**src/rtl/mem_arbiter_pkg.sv**
```systemverilog
// Shared types and encodings for the unified-memory arbiter.
package mem_arbiter_pkg;

  typedef enum logic [1:0] {
    S_IDLE  = 2'd0,
    S_ISSUE = 2'd1,
    S_WAIT  = 2'd2,
    S_RESP  = 2'd3
  } state_e;

  typedef enum logic {
    OWN_I = 1'b0,
    OWN_D = 1'b1
  } owner_e;

  // Access size codes as driven on d_size; 2'b11 is illegal.
  localparam logic [1:0] SZ_B = 2'b00;
  localparam logic [1:0] SZ_H = 2'b01;
  localparam logic [1:0] SZ_W = 2'b10;

endpackage

```
**src/rtl/mem_lane_ctl.sv**
```systemverilog
// Byte-lane helper: byte enables, store-lane replication, load alignment
// shift and the alignment fault flag, all from size and addr[1:0].
module mem_lane_ctl
  import mem_arbiter_pkg::*;
(
  input  logic [1:0]  size_i,
  input  logic [1:0]  off_i,
  input  logic [31:0] wdata_i,
  input  logic [31:0] rdata_i,
  output logic [3:0]  be_o,
  output logic [31:0] wdata_o,
  output logic [31:0] rdata_o,
  output logic        misalign_o
);

  // Per-size lane decode; the illegal size code is flagged as a fault.
  always_comb begin
    be_o       = 4'b0000;
    wdata_o    = wdata_i;
    misalign_o = 1'b0;
    case (size_i)
      SZ_B: begin
        be_o    = 4'b0001 << off_i;
        wdata_o = {4{wdata_i[7:0]}};
      end
      SZ_H: begin
        be_o       = 4'b0011 << off_i;
        wdata_o    = {2{wdata_i[15:0]}};
        misalign_o = off_i[0];
      end
      SZ_W: begin
        be_o       = 4'b1111;
        misalign_o = |off_i;
      end
      default: misalign_o = 1'b1;
    endcase
  end

  // Loads come back right-justified; extension is left to the CPU.
  assign rdata_o = rdata_i >> {off_i, 3'b000};

endmodule

```
**src/rtl/mem_arbiter.sv**
```systemverilog
// Arbiter between instruction fetch and load/store for one single-port
// memory. Data wins by default; a starvation counter forces a fetch grant
// after STARVE_MAX back-to-back data grants. Faulting requests are answered
// locally and counted.
module mem_arbiter
  import mem_arbiter_pkg::*;
#(
  parameter int MEM_BYTES  = 4096,
  parameter int STARVE_MAX = 4
) (
  input  logic        clk,
  input  logic        rst,
  input  logic        i_req,
  input  logic [31:0] i_addr,
  output logic        i_rvalid,
  output logic [31:0] i_rdata,
  output logic        i_err,
  input  logic        d_req,
  input  logic        d_we,
  input  logic [1:0]  d_size,
  input  logic [31:0] d_addr,
  input  logic [31:0] d_wdata,
  output logic        d_rvalid,
  output logic [31:0] d_rdata,
  output logic        d_err,
  output logic        mem_valid,
  input  logic        mem_ready,
  output logic        mem_we,
  output logic [3:0]  mem_be,
  output logic [31:0] mem_addr,
  output logic [31:0] mem_wdata,
  input  logic        mem_rvalid,
  input  logic [31:0] mem_rdata,
  output logic [7:0]  seg_faults
);

  state_e      state_q, state_d;
  owner_e      own_q;
  logic [31:0] addr_q, wdata_q, rdata_q;
  logic [1:0]  size_q;
  logic        we_q, err_q;
  logic [7:0]  starve_q, seg_q;

  logic        idle, issue, resp;
  logic        gnt_d, gnt_i, gnt, fault;
  logic [31:0] req_addr, req_wdata;
  logic [1:0]  req_size;
  logic        req_we;
  logic [1:0]  ln_size, ln_off;
  logic [3:0]  ln_be;
  logic [31:0] ln_wdata, ln_rdata;
  logic        ln_misalign;

  assign idle  = (state_q == S_IDLE);
  assign issue = (state_q == S_ISSUE);
  assign resp  = (state_q == S_RESP);

  // Priority arbitration: data first unless fetch has waited STARVE_MAX grants.
  always_comb begin
    gnt_d = 1'b0;
    gnt_i = 1'b0;
    if (d_req && (!i_req || (starve_q < 8'(STARVE_MAX)))) gnt_d = 1'b1;
    else if (i_req)                                         gnt_i = 1'b1;
  end

  assign gnt = idle && (gnt_d || gnt_i);

  // Granted request fields; fetch is treated as a word read.
  assign req_addr  = gnt_d ? d_addr  : i_addr;
  assign req_size  = gnt_d ? d_size  : SZ_W;
  assign req_we    = gnt_d && d_we;
  assign req_wdata = gnt_d ? d_wdata : 32'h0;

  // One lane decoder: live request in IDLE for the fault check, latched
  // request afterwards for enables, store lanes and the load shift.
  assign ln_size = idle ? req_size       : size_q;
  assign ln_off  = idle ? req_addr[1:0]  : addr_q[1:0];

  mem_lane_ctl u_lane (
    .size_i     (ln_size),
    .off_i      (ln_off),
    .wdata_i    (wdata_q),
    .rdata_i    (mem_rdata),
    .be_o       (ln_be),
    .wdata_o    (ln_wdata),
    .rdata_o    (ln_rdata),
    .misalign_o (ln_misalign)
  );

  assign fault = (req_addr >= 32'(MEM_BYTES)) || ln_misalign;

  // Next-state logic.
  always_comb begin
    state_d = state_q;
    case (state_q)
      S_IDLE:  if (gnt)        state_d = fault ? S_RESP : S_ISSUE;
      S_ISSUE: if (mem_ready)  state_d = S_WAIT;
      S_WAIT:  if (mem_rvalid) state_d = S_RESP;
      S_RESP:                  state_d = S_IDLE;
      default:                 state_d = S_IDLE;
    endcase
  end

  // State register; reset abandons any in-flight transaction.
  always_ff @(posedge clk or negedge rst) begin
    if (!rst) state_q <= S_IDLE;
    else      state_q <= state_d;
  end

  // Request latch, starvation counter, response data and fault counter.
  always_ff @(posedge clk or negedge rst) begin
    if (!rst) begin
      own_q    <= OWN_I;
      addr_q   <= '0;
      wdata_q  <= '0;
      size_q   <= '0;
      we_q     <= 1'b0;
      err_q    <= 1'b0;
      rdata_q  <= '0;
      starve_q <= '0;
      seg_q    <= '0;
    end else if (idle) begin
      if (!i_req || gnt_i) starve_q <= '0;
      else if (gnt_d)      starve_q <= starve_q + 8'd1;
      if (gnt) begin
        own_q   <= gnt_d ? OWN_D : OWN_I;
        addr_q  <= req_addr;
        size_q  <= req_size;
        we_q    <= req_we;
        wdata_q <= req_wdata;
        err_q   <= fault;
        if (fault) begin
          rdata_q <= '0;
          if (seg_q != 8'hFF) seg_q <= seg_q + 8'd1;
        end
      end
    end else if ((state_q == S_WAIT) && mem_rvalid) begin
      rdata_q <= ln_rdata;
    end
  end

  // Memory side is driven only while issuing, zero otherwise.
  assign mem_valid = issue;
  assign mem_we    = issue && we_q;
  assign mem_be    = issue ? ln_be : 4'b0000;
  assign mem_addr  = issue ? {addr_q[31:2], 2'b00} : 32'h0;
  assign mem_wdata = issue ? ln_wdata : 32'h0;

  // Responses go to the owner only, for the single RESP cycle.
  assign i_rvalid   = resp && (own_q == OWN_I);
  assign d_rvalid   = resp && (own_q == OWN_D);
  assign i_err      = i_rvalid && err_q;
  assign d_err      = d_rvalid && err_q;
  assign i_rdata    = i_rvalid ? rdata_q : 32'h0;
  assign d_rdata    = d_rvalid ? rdata_q : 32'h0;
  assign seg_faults = seg_q;

endmodule

```
**config.mk**
```make
export PLATFORM = ihp-sg13g2
export DESIGN_NAME = mem_arbiter
export DESIGN_NICKNAME = d
export VERILOG_FILES = /design/src/rtl/mem_arbiter_pkg.sv /design/src/rtl/mem_lane_ctl.sv /design/src/rtl/mem_arbiter.sv
export SDC_FILE = /design/constraint.sdc
export NUM_CORES = 1
export LEC_CHECK = 0
export ABC_AREA = 1
export BUFFER_PORTS_ARGS = -buffer_cell sg13g2_buf_2
export CORE_MARGIN = 20
export CORE_UTILIZATION = 49
export CTS_BUF_LIST = sg13g2_buf_8 sg13g2_buf_16
export DETAILED_ROUTE_END_ITERATION = 10
export PLACE_DENSITY = 0.82
export SYNTH_ARGS = -nofsm -noshare
export SYNTH_HDL_FRONTEND = slang
export SYNTH_SLANG_ARGS = --single-unit
```
**constraint.sdc**
```tcl
create_clock -name clk -period 3.3 [get_ports clk]
set_input_delay 0.165 -clock clk [delete_from_list [all_inputs] [get_ports clk]]
set_output_delay 0.165 -clock clk [all_outputs]
set_load 0.02 [all_outputs]
```
==> results of run 1 <==
kinds of logic after synthesis:
group                     Yosys count  share of synthesized area (%)
and+or+nand+nor                   472                           31.0
AOI/OAI and AO/OA                 180                           13.6
other                               1                         0.0575
DFF                               114                           44.2
xor gates and xnor gates            6                          0.690
buffers and inverters             177                           9.85
muxes                               4                          0.575
routing by layer:
layer	up-vias	track usage (%)	wire length, µm
Metal1	3927	-	-
Metal2	3596	29.8	18700
Metal3	299	18.6	16400
Metal4	2	0.200	1570
Metal5	-	0	12
flip-flops by register name, indices dropped and copies added (netlist names):
signal / count
size_q: 2
starve_q: 3
own_q: 1
state_q: 2
seg_faults: 8
rdata_q: 32
wdata_q: 32
we_q: 1
addr_q: 32
err_q: 1
report_power, final:
part           total (µW)  internal (µW)  switching (µW)
sequential           2970           2720             244
combinational        2630            971            1660
clock                2030           1450             582
total                7630           5140            2490
placed cells by master, fill, tap and decap left out, types with 56 or more instances in the layout:
master,instances
dfrbpq_1,114
o21ai_1,69
nor2_1,158
buf_2,280
nand2_2,69
a21oi_1,75
nand3_1,56
buf_1,100
inv_1,124
nand2_1,127
how the worst max path moves through the flow:
stage	startpoint	to	slack (ns)
after global placement	i_req	rdata_q[26]	0.90
final	starve_q[2]	rdata_q[28]	0.83
after global routing	starve_q[2]	rdata_q[30]	0.55
after floorplan	starve_q[2]	rdata_q[12]	1.84
after CTS	starve_q[2]	rdata_q[30]	0.83
after detailed placement	i_req	rdata_q[28]	0.80
worst reg2reg max path, stage by stage (launching register included):
cell and delay [ns]:
dfrbpq_1 0.19, nand2_2 0.09, nand2_1 0.13, buf_1 0.15, buf_1 0.18, buf_1 0.19, nand2b_1 0.08, o21ai_1 0.07
nand2_1 0.08, nor2_1 0.07, nand2_1 0.05, nor2_1 0.13, nand2_2 0.12, nand2_2 0.05, nand2_2 0.06, nand2_2 0.07
buf_1 0.24, buf_1 0.28, nand2_2 0.09, nand2_2 0.04
stage by stage:
| step | std cells | cell area (µm²) |
|---|---|---|
| after floorplan | 955 | 12600 |
| after detailed placement | 1270 | 15300 |
| after global routing | 1376 | 17500 |
| final | 1376 | 17500 |
| after global placement | 1270 | 15300 |
| after CTS | 1376 | 17500 |
area by class of cell:
| cell class | instances | area [µm²] |
|---|---|---|
| clock buffers | 49 | 1500 |
| clock inverters | 14 | 76.2 |
| fillers | 1169 | 7300 |
| inverters | 112 | 613 |
| multi-input cells | 662 | 5790 |
| flip-flops and latches | 114 | 5580 |
| tie cells | 2 | 14.5 |
| repair buffers | 423 | 3970 |
==> out/metrics.csv, run 1 <==
stage;metric;value;unit
clocking;h-tree-depth;5;
clocking;cts_buffers;49;
floorplan;boundaryPins;283;
grt;grt.overflow.total;0;
final_layout;post-route-util;70.6;%
final_layout;n_antenna_cell;0;
timing;rsz0062_at_grt;false;
yosys;yosysTopAreaCellShare;44.2;%
floorplan;core-area;24800;µm²
grt;grt_max_degree;17;
yosys;avgSynthCellArea;13.2;µm²
place;io_buffer_count;280;
worst_hold_path;min_path_cells;3;
timing;finalCritPeriodShare;75.0;%
setup_path;path_depth;19;
timing;fmax;0.404;GHz
timing;tightest_slew;0.289;ns
clocking;ctsHoldBuffers;43;
floorplan;start_util;50.8;%
floorplan;nWellTaps;0;
clocking;cts_resized;0;
setup_path;worstPathCellList;nand2_2, nand2_1, buf_1, buf_1, buf_1, nand2b_1, o21ai_1, nand2_1, nor2_1, nand2_1, nor2_1, nand2_2, nand2_2, nand2_2, nand2_2, buf_1, buf_1, nand2_2, nand2_2;
setup_path;cp_slowest_cell;buf_1;
yosys;ys_seq_elements;114;
grt;antenna_found_initial;0;
worst_hold_path;min-delay-start;d_wdata[22];
status;violations;max-fanout violations;
clocking;cts_root_buf;buf_8;
place;place.gp.congestion;0.627;
routing;finalWirelength;36.7;mm
yosys;ys_types;28;
yosys;yosys-top-cells-area;dfrbpq_1 44%, nor2_1 9.1%, nand2_1 7.3%;
setup_path;worst_setup_path_end_kind;flip-flop;
setup_path;start_kind;flip-flop;
clocking;cts_setup_buffers;0;
routing;vias_per_cell;5.69;
clocking;cts_tree;built;
final_layout;synthToLayoutAreaGrowth;39.0;%
final_layout;drive_gt1_share;29.4;%
routing;remaining_drc_errors;0;
yosys;synth_cells;954;
setup_path;cpMostUsedCell;nand2_2;
clocking;insertion_delay;0.36;ns
grt;grt_pass1_vias;7805;
timing;fin_tns_setup;0;ns
setup_path;arrival;2.72;ns
routing;dr_total_vias;7824;
timing;hold_viol;0;
setup_path;r2r_cells;19;
timing;finalSetupViolCount;0;
setup_path;worstPathRequired;3.54;ns
floorplan;design.die.area;40200;µm²
final_layout;final_nets;1501;
status;status;complete, but fails checks;
routing;drtIter0Drc;416;
timing;timing.final.ws_setup;0.826;ns
yosys;netlist.top_cell.by_area;dfrbpq_1;
setup_path;path_class;reg -> reg;
setup_path;r2r_slack;0.83;ns
timing;slew_viol_final;0;
grt;grtUsageTotal;11.8;%
routing;drtAntennaViolNets;0;
setup_path;path_buf_inv;5;
power;powerDensity;435;nW/µm²
place;pre_cts_slack;0.800;ns
setup_path;cp_top_family;simple AND/OR/NAND/NOR gates;
setup_path;critPathMaxStageDelay;0.28;ns
clocking;cts_sinks;114;
worst_hold_path;hp-class;in -> reg;
yosys;synthFlopType;dfrbpq_1;
timing;slew_headroom;88.5;%
place;hpwl;27.8;mm
timing;finalClockSkew;0.00747;ns
setup_path;r2r-end;rdata_q[28];
timing;drv_fanout;1;
power;leakage;0.601;µW
yosys;synth-warning-count;1;
worst_hold_path;holdPathEnd;wdata_q[22];
floorplan;row_count;41;
yosys;synth_commonest_cells;158 x nor2_1, 127 x nand2_1, 114 x dfrbpq_1, 110 x inv_1, 75 x a21oi_1;
yosys;synth.most_common_cell;nor2_1;
power;finalPower;7630;µW
timing;hold_slack;0.00124;ns
grt;grt_pass1_wl;54.4;mm
flow_run;maxCapViolCount;0;
yosys;seq_area_frac_synth;44.2;%
yosys;netlist_area;12600;µm²
setup_path;path_max_fanout;8;
floorplan;die_w;201;µm
timing;period_minus_slack;2.47;ns
power;peakVddDrop;15.3;mV
clocking;clk_pin_slew_worst_paths;0.02;ns
clocking;cts_buffer_depth;3;
setup_path;r2r_start;starve_q[2];
routing;wire_per_inst;26.7;µm
routing;dr.pass1.iters;5;
floorplan;die_h;201;µm
Power figures use the tool's default switching activity.
==> run 2: changes to the inputs <==
ABC_AREA = 0   (was 1)
CORE_UTILIZATION = 46   (was 49)
PLACE_DENSITY = 0.81   (was 0.82)
clock period = 2.26 ns   (was 3.3 ns; I/O delays follow)
==> run 2 against run 1 <==
Compared with the run above: the run still ends with max-fanout violations unresolved; combinational power rose by 24%; via count is 11% lower; cell area shrank 2.5%; core utilization is 4.4 points lower; final cell count shrank 13%; global-route usage shrank 0.89 points; power rose by 37%; clock skew about the same; worst hold slack improved by 0.030 ns; register-to-register slack got worse by 0.36 ns; clock power up 43%; sequential share of layout area grew 0.80 points.
==> out/metrics.csv, run 2 <==
stage;metric;value;unit;change
routing;top_layer_used;Metal4;;was Metal5
final_layout;n_antenna_cell;0;;unchanged
final_layout;final_nets;1323;;was 1501
floorplan;die_w;203;µm;was 201 µm
clocking;cts_tree;built;;unchanged
floorplan;nWellTaps;0;;unchanged
place;io_buffer_count;280;;unchanged
clocking;clk_pin_slew_worst_paths;0.02;ns;about the same
yosys;synth_cells;784;;was 954
yosys;netlist_area;12200;µm²;was 12600 µm²
clocking;cts_buffer_depth;3;;unchanged
timing;finalSetupViolCount;0;;unchanged
yosys;synthFlopType;dfrbpq_1;;unchanged
yosys;synthSimpleGateAreaFrac;21.6;%;was 31.0%
routing;wire_per_inst;28.9;µm;was 26.7 µm
setup_path;cp_slowest_cell;buf_1;;unchanged
setup_path;arrival;1.91;ns;was 2.72 ns
setup_path;cp_top_family;simple AND/OR/NAND/NOR gates;;unchanged
timing;finalCritPeriodShare;89.5;%;
routing;drtAntennaViolNets;0;;unchanged
grt;antenna_found_initial;0;;unchanged
routing;dr.pass1.iters;4;;was 5
routing;vias_per_cell;5.83;;was 5.69
routing;remaining_drc_errors;0;;unchanged
timing;hold_viol;0;;unchanged
setup_path;worstPathRequired;2.15;ns;was 3.54 ns
final_layout;final_cell_mix;283 x buf_2, 114 x dfrbpq_1, 86 x and2_1;;was 280 x buf_2, 158 x nor2_1, 127 x nand2_1
place;place.gp.congestion;0.630;;was 0.627
setup_path;path_buf_inv;4;;was 5
clocking;insertion_delay;0.36;ns;about the same
timing;fmax;0.495;GHz;
timing;slew_viol_final;0;;unchanged
final_layout;seqCellArea;5580;µm²;unchanged
routing;wl_metal3;17.0;mm;was 16.4 mm
grt;grt.overflow.total;0;;unchanged
final_layout;drive_gt1_share;28.5;%;was 29.4%
grt;grt_pass1_vias;7247;;was 7805
yosys;ys_types;35;;was 28
timing;fin_tns_setup;0;ns;unchanged
status;violations;max-fanout violations;;unchanged
yosys;avgSynthCellArea;15.6;µm²;was 13.2 µm²
floorplan;core-area;25800;µm²;was 24800 µm²
power;peakVddDrop;12.0;mV;was 15.3 mV
timing;finalClockSkew;0.00701;ns;was 0.00747 ns
setup_path;path_max_fanout;8;;unchanged
status;status;complete, but fails checks;;unchanged
yosys;yosys-top-cells-area;dfrbpq_1 46%, mux2_1 13%, and2_1 6.4%;;was dfrbpq_1 44%, nor2_1 9.1%, nand2_1 7.3%
floorplan;start_util;47.4;%;was 50.8%
yosys;ys_seq_elements;114;;unchanged
floorplan;die_h;203;µm;was 201 µm
setup_path;critPathMaxStageDelay;0.22;ns;was 0.28 ns
place;hpwl;27.8;mm;about the same
setup_path;path_class;reg -> out;;was reg -> reg
routing;finalWirelength;34.6;mm;was 36.7 mm
routing;wl_metal2;16.0;mm;was 18.7 mm
yosys;synth_commonest_cells;114 x dfrbpq_1, 86 x and2_1, 85 x mux2_1, 85 x nand2_1, 68 x inv_1;;was 158 x nor2_1, 127 x nand2_1, 114 x dfrbpq_1, 110 x inv_1, 75 x a21oi_1
final_layout;fillCellCount;1284;;was 1169
yosys;synth-warning-count;1;;unchanged
yosys;netlist.top_cell.by_area;dfrbpq_1;;unchanged
grt;grtUsageTotal;11.0;%;was 11.8%
grt;grt_max_degree;17;;unchanged
routing;drtIter0Drc;371;;was 416
setup_path;worstPathCellList;buf_1, nor2_2, nand4_1, buf_2, nand2_2, buf_1, nand2b_1, nand2_1, a21oi_1, buf_2;;was nand2_2, nand2_1, buf_1, buf_1, buf_1, nand2b_1, o21ai_1, nand2_1, nor2_1, nand2_1, nor2_1, nand2_2, nand2_2, nand2_2, nand2_2, buf_1, buf_1, nand2_2, nand2_2
yosys;synth.most_common_cell;dfrbpq_1;;was nor2_1
power;powerDensity;611;nW/µm²;was 435 nW/µm²
yosys;muxShareOfSynthArea;12.6;%;was 0.575%
worst_hold_path;hp-class;in -> reg;;unchanged
routing;dr_total_vias;6988;;was 7824
yosys;yosysTopAreaCellShare;45.6;%;was 44.2%
power;leakage;0.682;µW;was 0.601 µW
final_layout;post-route-util;66.3;%;was 70.6%
setup_path;worst_setup_path_end_kind;output port;;was flip-flop
clocking;cts_sinks;114;;unchanged
setup_path;start_kind;flip-flop;;unchanged
floorplan;design.die.area;41300;µm²;was 40200 µm²
grt;grt_pass1_wl;51.5;mm;was 54.4 mm
final_layout;reg.largest.list;addr_q x32, rdata_q x32, wdata_q x32;;unchanged
routing;metal4_length;1.64;mm;was 1.57 mm
clocking;h-tree-depth;5;;unchanged
clocking;cts_buffers;49;;unchanged
timing;slew_headroom;85.7;%;was 88.5%
timing;drv_fanout;1;;unchanged
yosys;seq_area_frac_synth;45.6;%;was 44.2%
yosys;synth_comb_area_leader;simple AND/OR/NAND/NOR gates;;unchanged
timing;rsz0062_at_grt;false;;unchanged
floorplan;row_count;42;;was 41
timing;tightest_slew;0.358;ns;was 0.289 ns
timing;period_minus_slack;2.02;ns;
yosys;synth-xor-area-share;0.711;%;was 0.690%
final_layout;final_common_cell;buf_2;;unchanged
clocking;cts_root_buf;buf_8;;unchanged
final_layout;synthToLayoutAreaGrowth;39.8;%;was 39.0%
flow_run;maxCapViolCount;0;;unchanged
final_layout;multi_input_area;5680;µm²;was 5790 µm²
yosys;synth_compound_area_share;11.4;%;was 13.6%
floorplan;boundaryPins;283;;unchanged
==> run 2: timing repair <==
item	in CTS	in global routing
setup buffers	0	3
gates resized for setup	0	1
endpoints found under the setup margin	0	3
hold endpoints to repair	43	0
hold buffers	42	0
==> run 2: power by group <==
part           switching, µW  total, µW  internal [µW]
combinational           1900       3270           1370
clock                    793       2900           2110
sequential               370       4290           3920
total                   3060      10500           7410
==> run 2: metrics by stage <==
stage	power, µW	cells	hold WS [ns]	setup WS (ns)	area [µm²]
after floorplan	6540	785	0.194	0.724	12300
after global placement	7410	1090	0.277	0.584	14800
after detailed placement	7480	1090	0.279	0.497	14800
after CTS	10500	1195	0.00636	0.159	17100
after global routing	11000	1198	0.0213	0.0724	17100
final	10500	1198	0.0308	0.238	17100
==> run 2: worst paths after layout <==
kind	startpoint	end	slack [ns]	cells after the start
hold / removal	i_addr[0]	addr_q[0]	0.03	3
setup / recovery	state_q[0]	mem_wdata[8]	0.24	10
setup reg to reg	state_q[0]	rdata_q[2]	0.47	10
min in group asynchronous	rst	addr_q[12]	0.15	2
max in group asynchronous	rst	wdata_q[9]	1.50	4
hold reg to reg	seg_faults[1]	seg_faults[1]	0.29	1
==> run 2: layer usage <==
layer   GRT usage (%)  vias to the layer above
Metal2           24.9                     3191
Metal1              -                     3548
Metal4          0.149                        0
Metal3           19.3                      249
Metal5              0                        -
==> run 2: tightest hold or removal path, delay by kind of cell <==
| family | cells | cell delay, ns |
|---|---|---|
| AO/OA/AOI/OAI | 2 | 0.15 |
| buffers and inverters | 1 | 0.06 |
==> run 2: area by class of cell <==
cell class | count | share of cell area [%]
repair buffers | 411 | 22.7
flip-flops and latches | 114 | 32.6
clock buffers | 49 | 8.79
clock inverters | 14 | 0.445
inverters | 69 | 2.20
tie cells | 2 | 0.0848
multi-input cells | 539 | 33.2
==> run 2: logic make-up (layout without fill, tap and decap cells) <==
kind of cell,count (synthesis),in the layout
other cells,1,2
buf+inv,130,543
mux,85,85
flops,114,114
simple gates,307,307
compound gates,141,141
xor+xnor,6,6
==> run 3: changes to the inputs <==
CAP_MARGIN = 10   (was unset)
RECOVER_POWER = 100   (was unset)
==> run 3 against run 2 <==
Compared with the run above: the run still ends with max-fanout violations unresolved; clock skew about the same; sequential cell count unchanged; clock-buffer cell count unchanged; critical path type unchanged; critical endpoint is now mem_wdata[12]; largest power group unchanged; highest routed layer is now Metal5.
==> out/metrics.csv, run 3 (same netlist as run 2, synthesis figures left out) <==
stage;metric;value;unit;change
final_layout;synthToLayoutAreaGrowth;37.5;%;was 39.8%
setup_path;cp_top_family;simple AND/OR/NAND/NOR gates;;unchanged
routing;wl_metal3;17.0;mm;about the same
setup_path;worstPathCellList;buf_1, nor2_2, nand4_1, buf_1, nand2_2, buf_1, nand2b_1, nand2_1, a21oi_1, buf_1;;was buf_1, nor2_2, nand4_1, buf_2, nand2_2, buf_1, nand2b_1, nand2_1, a21oi_1, buf_2
floorplan;die_w;203;µm;unchanged
floorplan;design.die.area;41300;µm²;unchanged
routing;wire_per_inst;28.8;µm;was 28.9 µm
setup_path;r2r-end;rdata_q[2];;unchanged
setup_path;path_class;reg -> out;;unchanged
grt;grt_max_degree;17;;unchanged
setup_path;endpoint;mem_wdata[12];;was mem_wdata[8]
floorplan;row_count;42;;unchanged
clocking;h-tree-depth;5;;unchanged
status;violations;max-fanout violations;;unchanged
setup_path;r2r_slack;0.39;ns;was 0.47 ns
final_layout;fin_area;16800;µm²;was 17100 µm²
setup_path;cp_slowest_cell;buf_1;;unchanged
place;place.gp.congestion;0.630;;unchanged
grt;grtUsageTotal;11.0;%;unchanged
timing;tightest_slew;0.357;ns;was 0.358 ns
final_layout;final_common_cell;buf_1;;was buf_2
setup_path;path_buf_inv;4;;unchanged
floorplan;nWellTaps;0;;unchanged
setup_path;cp-startpoint;state_q[0];;unchanged
clocking;cts_sinks;114;;unchanged
setup_path;r2r_cells;10;;unchanged
setup_path;arrival;1.94;ns;was 1.91 ns
timing;fmax;0.487;GHz;was 0.495 GHz
timing;rsz0062_at_grt;false;;unchanged
setup_path;critPathMaxStageDelay;0.22;ns;about the same
clocking;clk_pin_slew_worst_paths;0.02;ns;about the same
timing;slew_headroom;85.8;%;was 85.7%
clocking;cts_root_buf;buf_8;;unchanged
grt;grt_pass1_vias;7247;;unchanged
timing;drv_fanout;1;;unchanged
setup_path;r2r_start;state_q[0];;unchanged
timing;fin_tns_setup;0;ns;unchanged
setup_path;path_depth;10;;unchanged
setup_path;start_kind;flip-flop;;unchanged
routing;finalWirelength;34.5;mm;was 34.6 mm
floorplan;die_h;203;µm;unchanged
clocking;cts_tree;built;;unchanged
timing;slew_viol_final;0;;unchanged
status;status;complete, but fails checks;;unchanged
setup_path;worst_setup_path_end_kind;output port;;unchanged
worst_hold_path;min_path_cells;3;;unchanged
timing;hold_viol;0;;unchanged
place;pre_cts_slack;0.497;ns;unchanged
final_layout;multi_input_area;5660;µm²;was 5680 µm²
timing;finalSetupViolCount;0;;unchanged
routing;drtIter0Drc;369;;was 371
timing;finalClockSkew;0.00701;ns;about the same
clocking;cts_buffer_depth;3;;unchanged
floorplan;core-area;25800;µm²;unchanged
floorplan;boundaryPins;283;;unchanged
place;placed_area;14800;µm²;unchanged
routing;drtAntennaViolNets;0;;unchanged
place;hpwl;27.8;mm;unchanged
final_layout;final_cell_mix;232 x buf_1, 137 x buf_2, 114 x dfrbpq_1;;was 283 x buf_2, 114 x dfrbpq_1, 86 x and2_1
timing;period_minus_slack;2.05;ns;was 2.02 ns
place;io_buffer_count;280;;unchanged
routing;vias_per_cell;5.90;;was 5.83
setup_path;worstPathRequired;2.15;ns;about the same
timing;timing.final.ws_setup;0.207;ns;was 0.238 ns
power;powerDensity;615;nW/µm²;was 611 nW/µm²
final_layout;n_antenna_cell;0;;unchanged
routing;dr.pass1.iters;5;;was 4
routing;dr_total_vias;7066;;was 6988
power;leakage;0.677;µW;was 0.682 µW
floorplan;start_util;47.4;%;unchanged
clocking;cts_buffers;49;;unchanged
setup_path;cpMostUsedCell;buf_1;;
timing;finalCritPeriodShare;90.9;%;was 89.5%
final_layout;seqCellArea;5580;µm²;unchanged
grt;antenna_found_initial;0;;unchanged
power;peakVddDrop;12.0;mV;about the same
grt;grt.overflow.total;0;;unchanged
timing;hold_slack;0.0309;ns;was 0.0308 ns
setup_path;path_max_fanout;8;;unchanged
routing;remaining_drc_errors;0;;unchanged
final_layout;drive_gt1_share;16.0;%;was 28.5%
routing;metal4_length;1.83;mm;was 1.64 mm
worst_hold_path;hp-class;in -> reg;;unchanged
final_layout;reg.largest.list;addr_q x32, rdata_q x32, wdata_q x32;;unchanged
clocking;insertion_delay;0.36;ns;about the same
routing;wl_metal2;15.7;mm;was 16.0 mm
final_layout;final_nets;1323;;unchanged
flow_run;maxCapViolCount;0;;unchanged
final_layout;fillCellCount;1366;;was 1284
grt;grt_pass1_wl;51.5;mm;unchanged
run 3: cell count changes in the layout (fill, tap and decap cells not counted):
cell     delta
buf_2     -146
a21oi_1     +2
buf_1     +147
buf_4       -1
a21oi_2     -2
run 3: layout make-up:
class | count | share of cell area (%)
Timing Repair Buffer | 411 | 21.5
Sequential cell | 114 | 33.2
Tie cell | 2 | 0.0862
Clock buffer | 49 | 8.94
Multi-Input combinational cell | 539 | 33.6
Inverter | 69 | 2.24
Clock inverter | 14 | 0.453
run 3: worst min-delay path by stage:
stage          slack (ns)    endpoint      start
6_report             0.03   addr_q[0]  i_addr[0]
5_1_grt              0.02   addr_q[5]  d_addr[5]
4_1_cts             0.006   addr_q[0]  i_addr[0]
3_5_place_dp         0.28  state_q[0]  mem_ready
3_3_place_gp         0.28  state_q[0]  mem_ready
2_1_floorplan        0.19  state_q[0]  mem_ready
run 3: what timing repair did:
| action | CTS | global route |
|---|---|---|
| hold buffers | 42 | 0 |
| endpoints found under the hold margin | 43 | 0 |
| setup buffers | 0 | 3 |
| setup endpoints to repair | 0 | 3 |
| resized for setup | 0 | 1 |
run 3: tightest hold or removal path: cells and delay by family:
family | cells | cell delay (ns)
AOI/OAI and AO/OA | 2 | 0.15
buffers and inverters | 1 | 0.07
run 3: routing by layer:
layer / track usage [%] / vias up / part of all wire, %
Metal1: - / 3547 / -
Metal2: 24.9 / 3247 / 45
Metal3: 19.3 / 270 / 49
Metal4: 0.149 / 2 / 5.3
Metal5: 0 / - / 0.0029
run 3: metrics by stage:
step | util [%] | std cells | total power [µW]
after floorplan | - | 785 | 6540
after global placement | 57.4 | 1090 | 7410
after detailed placement | 57.4 | 1090 | 7480
after CTS | 66.2 | 1195 | 10500
after global routing | 65.2 | 1198 | 10900
final | 65.2 | 1198 | 10300
run 3: where the power goes:
group	total, µW	switching (µW)	internal [µW]
clock network	2900	792	2110
logic	3150	1880	1270
registers	4290	369	3920
